## config.mk

```make
export PLATFORM = asap7
export DESIGN_NAME = axi_grid_link_arb
export DESIGN_NICKNAME = d
export VERILOG_FILES = /design/src/rtl/axi_grid_link_arb.sv
export SDC_FILE = /design/constraint.sdc
export NUM_CORES = 1
export LEC_CHECK = 0
export ABC_AREA = 1
export BUFFER_PORTS_ARGS = -buffer_cell BUFx4_ASAP7_75t_R
export CAP_MARGIN = 40
export CORE_AREA = 1 1 14.2 14.4
export CORNER = BC
export CTS_CLUSTER_SIZE = 24
export DETAILED_ROUTE_END_ITERATION = 8
export DIE_AREA = 0 0 15.2 15.4
export PLACE_DENSITY = 0.87
export SETUP_SLACK_MARGIN = 15.0
export SLEW_MARGIN = 20
export SYNTH_ARGS = -nofsm -noshare
export SYNTH_HDL_FRONTEND = slang
export SYNTH_SLANG_ARGS = --single-unit
```

## constraint.sdc

```tcl
# times in ps, capacitances in fF
create_clock -name clk_i -period 769 [get_ports clk_i]
set_clock_uncertainty 20 [all_clocks]
set_input_delay 153.8 -clock clk_i [delete_from_list [all_inputs] [get_ports clk_i]]
set_output_delay 153.8 -clock clk_i [all_outputs]
set_load 2 [all_outputs]
```

## src/rtl/axi_grid_link_arb.sv

```systemverilog
// Packet-aware round-robin arbiter that shares one grid link among NUM_REQ sources.
// A grant is held from the first accepted beat of a multi-beat packet until its
// last beat is accepted, so bursts from different sources never interleave.
// The link side is driven from a single registered stage that can accept and
// drain in the same cycle, sustaining one beat per cycle.
module axi_grid_link_arb #(
   parameter int  NUM_REQ = 4,
   parameter int  DATA_W  = 64,
   localparam int SRC_W   = (NUM_REQ > 1) ? $clog2(NUM_REQ) : 1
) (
   input  logic                      clk_i,
   input  logic                      arst_i,
   input  logic [NUM_REQ-1:0]        req_valid_i,
   input  logic [NUM_REQ*DATA_W-1:0] req_data_i,
   input  logic [NUM_REQ-1:0]        req_last_i,
   output logic [NUM_REQ-1:0]        req_ready_o,
   output logic                      out_valid_o,
   output logic [DATA_W-1:0]         out_data_o,
   output logic                      out_last_o,
   output logic [SRC_W-1:0]          out_src_o,
   input  logic                      out_ready_i,
   output logic                      busy_o
);

   typedef enum logic {
      IDLE   = 1'b0,
      LOCKED = 1'b1
   } state_t;

   state_t             state, state_next;
   logic [SRC_W-1:0]   rr_ptr, rr_next;
   logic [SRC_W-1:0]   gnt, gnt_next;
   logic [SRC_W-1:0]   sel;
   logic               sel_found;
   logic [SRC_W-1:0]   cur;
   logic               cur_valid;
   logic               cur_last;
   logic [DATA_W-1:0]  cur_data;
   logic [NUM_REQ-1:0] cur_onehot;
   logic               can_load;
   logic               accept;
   logic [2*NUM_REQ-1:0] valid_dbl;
   logic [NUM_REQ-1:0]   valid_rot;

   // Output register stage (p1): valid, payload, last flag and source index
   logic               vld_p1;
   logic [DATA_W-1:0]  data_p1;
   logic               last_p1;
   logic [SRC_W-1:0]   src_p1;

   // Round-robin successor of a source index, wrapping at NUM_REQ
   function automatic logic [SRC_W-1:0] wrap_inc(input logic [SRC_W-1:0] idx);
      if (int'(idx) >= NUM_REQ - 1) return '0;
      else                         return idx + 1'b1;
   endfunction

   assign can_load = ~vld_p1 | out_ready_i;

   // Rotate the request vector so bit 0 is the rr_ptr source, then take the first set bit
   assign valid_dbl = {req_valid_i, req_valid_i};
   assign valid_rot = valid_dbl[NUM_REQ-1:0] == '0 ? '0 : NUM_REQ'(valid_dbl >> rr_ptr);

   // Combinational round-robin pick among currently valid sources
   always_comb begin
      logic [SRC_W:0] sum;
      sel       = '0;
      sel_found = 1'b0;
      sum       = '0;
      for (int i = 0; i < NUM_REQ; i++) begin
         if (!sel_found && valid_rot[i]) begin
            sum = {1'b0, rr_ptr} + (SRC_W+1)'(i);
            if (sum >= (SRC_W+1)'(NUM_REQ)) sum = sum - (SRC_W+1)'(NUM_REQ);
            sel       = sum[SRC_W-1:0];
            sel_found = 1'b1;
         end
      end
   end

   // Mux the serviced source (held grant while LOCKED, fresh pick while IDLE)
   always_comb begin
      cur        = (state == LOCKED) ? gnt : sel;
      cur_valid  = 1'b0;
      cur_last   = 1'b0;
      cur_data   = '0;
      cur_onehot = '0;
      for (int k = 0; k < NUM_REQ; k++) begin
         if (cur == SRC_W'(k)) begin
            cur_valid     = req_valid_i[k];
            cur_last      = req_last_i[k];
            cur_data      = req_data_i[k*DATA_W +: DATA_W];
            cur_onehot[k] = 1'b1;
         end
      end
   end

   // FSM next state, round-robin pointer, grant and per-source ready
   always_comb begin
      state_next  = state;
      rr_next     = rr_ptr;
      gnt_next    = gnt;
      req_ready_o = '0;
      accept      = 1'b0;
      case (state)
         IDLE: begin
            if (sel_found && can_load) req_ready_o = cur_onehot;
            accept = sel_found & can_load;
            if (accept) begin
               rr_next = wrap_inc(sel);
               if (!cur_last) begin
                  gnt_next   = sel;
                  state_next = LOCKED;
               end
            end
         end
         LOCKED: begin
            if (can_load) req_ready_o = cur_onehot;
            accept = cur_valid & can_load;
            if (accept && cur_last) state_next = IDLE;
         end
         default: state_next = IDLE;
      endcase
   end

   // FSM state, round-robin pointer and held grant
   always_ff @(posedge clk_i or posedge arst_i) begin
      if (arst_i) begin
         state  <= IDLE;
         rr_ptr <= '0;
         gnt    <= '0;
      end else begin
         state  <= state_next;
         rr_ptr <= rr_next;
         gnt    <= gnt_next;
      end
   end

   // Link output register: load on accept, clear valid on drain, hold under backpressure
   always_ff @(posedge clk_i or posedge arst_i) begin
      if (arst_i) begin
         vld_p1  <= 1'b0;
         data_p1 <= '0;
         last_p1 <= 1'b0;
         src_p1  <= '0;
      end else if (can_load) begin
         vld_p1 <= accept;
         if (accept) begin
            data_p1 <= cur_data;
            last_p1 <= cur_last;
            src_p1  <= cur;
         end
      end
   end

   assign out_valid_o = vld_p1;
   assign out_data_o  = data_p1;
   assign out_last_o  = last_p1;
   assign out_src_o   = src_p1;
   assign busy_o      = (state == LOCKED) | vld_p1;

endmodule

```

==> results of run 1 <==
==> through the flow <==
step                setup slack (ps)  std cells
global route                     190       1209
floorplan                        197        790
finish                           198       1209
global placement                 204       1192
CTS                              200       1209
detailed placement               201       1193
==> per-layer routing <==
layer / vias up / GRT usage (%)
M1: 3023 / -
M2: 4205 / 29.7
M3: 651 / 24.3
M4: 252 / 4.33
M5: 10 / 7.85
M6: 6 / 0
M7: - / 0
==> flip-flops by register name, indices dropped and copies added (netlist names) <==
name / count
gnt: 2
out_data_o: 64
out_last_o: 1
out_src_o: 2
out_valid_o: 1
rr_ptr: 2
state: 1
==> final cells by class <==
class / count / area share, %
repair buffers: 349 / 27.8
tie cells: 73 / 2.47
inverters: 96 / 3.31
multi-input cells: 504 / 41.6
clock inverters: 2 / 0.113
well taps: 98 / 2.21
clock buffers: 14 / 1.11
flip-flops and latches: 73 / 21.4
==> final timing paths <==
| kind | start | end | slack, ps |
|---|---|---|---|
| min in group asynchronous | arst_i | out_data_o[14]$_DFFE_PP0P_ | 90 |
| worst max register to register | rr_ptr[0]$_DFFE_PP0P_ | out_data_o[30]$_DFFE_PP0P_ | 246 |
| worst min register to register | gnt[1]$_DFFE_PP0P_ | gnt[1]$_DFFE_PP0P_ | 29 |
| worst max-delay path | req_valid_i[2] | req_ready_o[0] | 198 |
| worst min-delay path | gnt[1]$_DFFE_PP0P_ | gnt[1]$_DFFE_PP0P_ | 29 |
| max in group asynchronous | arst_i | out_data_o[42]$_DFFE_PP0P_ | 541 |
==> cells by family (layout without fill, tap and decap cells) <==
group	after synthesis	count (layout)	share of synthesized area, %
buf+inv	140	461	9.30
xor+xnor	1	1	0.179
simple gates	341	341	34.5
flops	73	73	30.8
other cells	1	73	0.0487
compound gates	162	162	25.2
==> critical path: cells and delay by family <==
family | cells | cell delay, ps
simple gates | 5 | 81
compound gates | 4 | 94
buf+inv | 4 | 65
==> synthesized netlist by cell type (2+ instances only) <==
| cell type | number |
|---|---|
| AND2x2 | 2 |
| AOI21x1 | 16 |
| AOI22x1 | 128 |
| BUFx2 | 22 |
| BUFx3 | 9 |
| BUFx4f | 5 |
| BUFx5 | 2 |
| BUFx6f | 6 |
| DFFASRHQNx1 | 73 |
| INVx1 | 92 |
| INVx2 | 3 |
| NAND2x1 | 293 |
| NAND2x2 | 4 |
| NAND3x1 | 6 |
| NOR2x1 | 27 |
| NOR2x2 | 3 |
| NOR3x1 | 4 |
| OAI21x1 | 14 |
==> out/qor.csv, run 1 <==
stage,metric,value,unit
outcome,outcome,"complete, but fails checks",
outcome,violations,slew limit,
floorplan,die_h,15.4,um
cells_and_area,layout-drive-gt1-share,34.6,%
detailed_routing,ant_nets,0,
sta,finalCriticalPeriod,571,ps
grt,grt_max_degree,68,
grt,grt_use_total,13.3,%
clock_tree,cts_setup_buffers,0,
clock_tree,cts_root_buf,BUFx4,
logic_synthesis,synth_cells,718,
cells_and_area,regArea,27.7,um2
cells_and_area,layout_commonest_cell,BUFx4,
floorplan,core.rowCount,49,
sta,drv_slew,17,
sta,tightest_slew,342,ps
cells_and_area,nFillCells,969,
sta,relSlewSlack,-6.86,%
logic_synthesis,synth.distinct_cells,27,
sta,setup_viol,0,
place,dpl_cell_area,128,um2
logic_synthesis,yosysSeqAreaShare,30.8,%
clock_tree,ctsHoldBuffers,0,
sta,hold_ws,29.4,ps
worst_setup_path,cpPeakStageDelay,35,ps
detailed_routing,wl_m3,1130,um
worst_setup_path,r2r_cells,14,
cells_and_area,nets,1373,
clock_tree,cts_resized,0,
clock_tree,cts_tree,done,
detailed_routing,wl_m4,326,um
clock_tree,clk_path_buf_depth,2,
clock_tree,h-tree-depth,3,
logic_synthesis,yosysTopAreaCellShare,30.8,%
grt,grt_pass1_vias,7698,
sta,hold_viol,0,
logic_synthesis,synth_warnings,1,
worst_setup_path,cp_max_fo,6,
worst_setup_path,required,595,ps
logic_synthesis,ys_ff_latch,73,
worst_setup_path,cpMostUsedCell,NAND2x1,
worst_setup_path,end_kind,primary output,
cells_and_area,final_util,74.6,%
floorplan,core,174,um2
sta,rsz0062_at_grt,no,
detailed_routing,m2Wirelength,854,um
cells_and_area,finalInstanceArea,130,um2
worst_setup_path,start_kind,input pin,
place,gp_congestion,0.587,
worst_setup_path,cp.arrival,397,ps
cells_and_area,area_growth,44.2,%
floorplan,initial_utilization,51.7,%
place,hpwl,2030,um
detailed_routing,drc,0,
detailed_routing,via_per_inst,6.74,
detailed_routing,wl_per_cell,2.14,um
flow_run,maxCapViolations,0,
logic_synthesis,synth.top_cells.by_area,"DFFASRHQNx1 31%, NAND2x1 29%, AOI22x1 21%, INVx1 4.5%, NOR2x1 2.6%",
floorplan,die_w,15.2,um
worst_setup_path,path_class,input pin to primary output,
logic_synthesis,synth_area_leader_cell,DFFASRHQNx1,
worst_setup_path,cp_slowest_cell,AOI21x1,
cells_and_area,layout_common_cells,"348 x BUFx4, 293 x NAND2x1, 128 x AOI22x1, 91 x INVx1",
clock_tree,path_clk_slew,17,ps
clock_tree,cts.sinks,73,
detailed_routing,first_iter_violations,136,
cells_and_area,num_antenna_cells,0,
hold_path,hold_depth,3,
grt,grt_pass1_wl,3970,um
floorplan,die_area,234,um2
floorplan,ios,340,
detailed_routing,via_count,8147,
sta,tns,0,ps
detailed_routing,firstDrtPassIters,4,
sta,period_share,74.2,%
grt,overflow,0,
worst_setup_path,crit_chain,"BUFx4, INVx1, NOR2x2, OAI21x1, NAND2x1, NAND2x1, NAND2x1, INVx1, AOI21x1, AOI21x1, NOR2x2, OA211x2, BUFx4",
logic_synthesis,synth_flop_cell,DFFASRHQNx1,
detailed_routing,wirelength,2590,um
logic_synthesis,netlist_area,89.8,um2
clock_tree,cts-buffers-inserted,9,
logic_synthesis,async_flop_share,100,%
place,port_buffers,339,
hold_path,hp-class,flop to flop,
logic_synthesis,avgSynthCellArea,0.125,um2
clock_tree,clock_latency,47,ps
cells_and_area,multi_input_area,53.9,um2
sta,timing.fmax,1750,MHz
Power of run 1 is left out: the tool's default activity adds up to more than one toggle a clock period on the data nets, which glitch-free logic cannot reach.
==> inputs of run 2 (changes only) <==
- ABC_AREA: 1 -> 0
- CORE_AREA: 1 1 14.2 14.4 -> 1 1 15.3 15.5
- DIE_AREA: 0 0 15.2 15.4 -> 0 0 16.3 16.5
- PLACE_DENSITY: 0.87 -> 0.83
- clock period: 769 -> 540 ps (I/O delays scaled with it)
==> run 2 against run 1 <==
  * The run now ends clean
  * Design area is 8.5% higher
  * Non-clock buffer count is 5 higher
  * Wire length is 5.0% higher
  * Synthesized area is 13% higher
  * Register-to-register slack worse by 100 ps
  * Largest cell class unchanged
  * Core utilization is 5.7 points lower
  * Critical path depth is 5 lower
==> out/qor.csv, run 2 <==
stage,metric,value,unit,change
floorplan,core.rowCount,53,,+8.2%
cells_and_area,nFillCells,1110,,+15%
worst_setup_path,cp.arrival,321,ps,-76 ps
place,port_buffers,339,,unchanged
pwr,netSwitchingFraction,46.4,%,
logic_synthesis,synth_cells,807,,+12%
sta,finalCriticalPeriod,449,ps,
worst_setup_path,path_class,flop to primary output,,
worst_setup_path,r2r_setup_slack,142,ps,-103 ps
flow_run,maxCapViolations,0,,unchanged
cells_and_area,largest_reg_flops,64,,unchanged
logic_synthesis,netlist_area,102,um2,+13%
clock_tree,path_clk_slew,17,ps,about the same
grt,grt_pass1_wl,4240,um,+6.9%
logic_synthesis,async_flop_share,100,%,unchanged
logic_synthesis,synth.most_common_cell,INVx1,,
sta,drv_slew,0,,-17
grt,grt_use_total,12.2,%,-1.1 points
sta,hold_ws,19.9,ps,-9.44 ps
logic_synthesis,synth_flop_cell,DFFASRHQNx1,,
logic_synthesis,yosysTopAreaCellShare,27.3,%,-3.6 points
hold_path,hold_depth,1,,-2
hold_path,hold_start,out_src_o[0]$_DFFE_PP0P_,,
worst_setup_path,required,412,ps,-183 ps
sta,relSlewSlack,37.8,%,+45 points
clock_tree,clock_latency,47,ps,about the same
clock_tree,cts_tree,done,,
sta,tns,0,ps,unchanged
logic_synthesis,synthTopCellsByCount,"142 x INVx1, 73 x DFFASRHQNx1, 72 x NAND2x1",,
sta,tightest_slew,199,ps,-143 ps
logic_synthesis,avgSynthCellArea,0.126,um2,+0.57%
logic_synthesis,yosysSeqAreaShare,27.3,%,-3.6 points
floorplan,die_area,269,um2,+15%
logic_synthesis,synth_xor_area_share,0.158,%,-0.021 points
clock_tree,cts_resized,0,,unchanged
cells_and_area,area_growth,38.5,%,
worst_setup_path,end_kind,primary output,,
clock_tree,cts-buffers-inserted,9,,unchanged
floorplan,ios,340,,unchanged
logic_synthesis,ys_ff_latch,73,,unchanged
logic_synthesis,synth_compound_area_share,46.8,%,+22 points
pwr,p_total,2.61,mW,
logic_synthesis,synth.top_cells.by_area,"DFFASRHQNx1 27%, AO31x2 15%, OAI21x1 7.9%, AOI21x1 7.8%, OA211x2 7.6%",,
floorplan,die_h,16.5,um,+7.1%
cells_and_area,layout_commonest_cell,BUFx4,,
sta,worst_slack,91.2,ps,-107 ps
detailed_routing,firstDrtPassIters,3,,-1
grt,overflow,0,,unchanged
place,preCtsSetupSlack,99.9,ps,-101 ps
detailed_routing,wl_per_cell,2.13,um,-0.56%
hold_path,worstHoldEndpoint,out_src_o[0]$_DFFE_PP0P_,,
pwr,p_comb_share,77.1,%,
cells_and_area,num_antenna_cells,0,,unchanged
worst_setup_path,reg2reg_to,out_data_o[10]$_DFFE_PP0P_,,
place,hpwl,2110,um,+4.0%
sta,period_share,83.1,%,
outcome,outcome,"complete, no violations",,
sta,setup_viol,0,,unchanged
logic_synthesis,synth_area_leader_cell,DFFASRHQNx1,,
worst_setup_path,cp_max_fo,33,,+27
place,gp_congestion,0.561,,-4.5%
detailed_routing,ant_nets,0,,unchanged
worst_setup_path,rr_startpoint,state$_DFF_PP0_,,
worst_setup_path,r2r_cells,7,,-7
floorplan,die_w,16.3,um,+7.2%
worst_setup_path,start_kind,flop,,
pwr,p_per_area,18600,nW/um2,
pwr,net-switching-power,1.21,mW,
clock_tree,h-tree-depth,3,,unchanged
cells_and_area,layout_common_cells,"348 x BUFx4, 141 x INVx1, 73 x DFFASRHQNx1, 73 x TIEHIx1, 71 x NAND2x1",,
clock_tree,cts_root_buf,BUFx4,,
grt,grt_pass1_vias,8380,,+8.9%
pwr,pwr-share-seq,17.9,%,
logic_synthesis,synth.distinct_cells,33,,+22%
hold_path,hp-class,flop to flop,,
logic_synthesis,synth_warnings,1,,unchanged
detailed_routing,wirelength,2720,um,+5.0%
detailed_routing,first_iter_violations,223,,+64%
pwr,power.leakage,74.6,nW,
logic_synthesis,yosys.area_share.simple,13.9,%,-21 points
sta,hold_viol,0,,unchanged
detailed_routing,drc,0,,unchanged
sta,timing.fmax,2230,MHz,
cells_and_area,final_util,68.9,%,-5.7 points
clock_tree,cts_setup_buffers,0,,unchanged
detailed_routing,via_count,8747,,+7.4%
cells_and_area,nets,1436,,+4.6%
logic_synthesis,synthAdderAreaFrac,0,%,unchanged
pwr,clkPwrFrac,5.0,%,
cells_and_area,layout-drive-gt1-share,50.0,%,+15 points
clock_tree,clk_path_buf_depth,2,,unchanged
logic_synthesis,synth_comb_area_leader,compound AO/OA/AOI/OAI gates,,
sta,rsz0062_at_grt,no,,
pwr,internal_power,1.40,mW,
clock_tree,cts.sinks,73,,unchanged
detailed_routing,via_per_inst,6.85,,+1.6%
floorplan,initial_utilization,49.8,%,-2.0 points
pwr,peakVddDrop,0.00781,V,
floorplan,core,204,um2,+18%
grt,grt_max_degree,72,,+5.9%
clock_tree,ctsHoldBuffers,0,,unchanged
[run 2: changes by cell type after synthesis, moves of 25 or more]
| cell | change |
|---|---|
| OAI21x1 | +55 |
| BUFx2 | +42 |
| AND2x2 | +67 |
| OA211x2 | +65 |
| INVx1 | +50 |
| NAND2x1 | -221 |
| AOI22x1 | -126 |
| AO21x1 | +69 |
| NOR2x1 | -25 |
| AOI21x1 | +52 |
| AO31x2 | +66 |
[run 2: worst max-delay path, cell delays in order, from the launching register on]
cell	delay [ps]
DFFASRHQNx1	76
INVx2	25
AO31x2	22
AOI211x1	37
NOR2x1	25
BUFx3	28
OR3x1	28
INVx1	7
BUFx4	18
[run 2: per-stage QoR]
stage / area [um2] / std cells
final: 141 / 1277
after global routing: 141 / 1277
after global placement: 138 / 1261
after detailed placement: 139 / 1263
after CTS: 140 / 1276
after floorplan: 105 / 879
[run 2: worst max path at each step]
stage	slack, ps	end	cells after the start	startpoint
finish	91	req_ready_o[1]	8	state$_DFF_PP0_
global route	81	req_ready_o[1]	8	state$_DFF_PP0_
CTS	93	req_ready_o[1]	8	state$_DFF_PP0_
detailed placement	100	req_ready_o[1]	9	req_valid_i[0]
global placement	103	req_ready_o[1]	9	req_valid_i[0]
floorplan	144	req_ready_o[3]	7	req_valid_i[0]
[run 2: routing by layer]
metal	vias to the layer above	wire length (um)	track usage (%)
M7	-	0	0
M6	0	0	0
M5	0	208	4.88
M4	217	375	5.51
M3	611	1220	22.8
M2	4550	910	27.2
M1	3369	-	-
[run 2: cell type report]
class | count | area [um2] | area share (%)
Tap cell | 106 | 3.09 | 2.20
Sequential cell | 73 | 27.7 | 19.7
Clock buffer | 13 | 1.47 | 1.05
Inverter | 143 | 6.28 | 4.47
Timing Repair Buffer | 354 | 37.0 | 26.3
Tie cell | 73 | 3.19 | 2.27
Multi-Input combinational cell | 515 | 61.9 | 44.0
[run 2: power by group through the flow]
stage	Combinational (mW)	Clock (mW)	Sequential (mW)
detailed placement	1.99	0	0.469
CTS	1.99	0.133	0.466
global route	2.09	0.139	0.472
floorplan	1.65	0	0.451
finish	2.01	0.132	0.467
global placement	1.97	0	0.469
[run 2: logic make-up (layout without fill, tap and decap cells)]
kind of cell	count (synthesis)	in the layout
compound gates	356	356
flops	73	73
xor+xnor	1	1
buf+inv	218	510
other cells	1	73
simple gates	158	158
No activity file was read; power rests on OpenSTA's default activity.
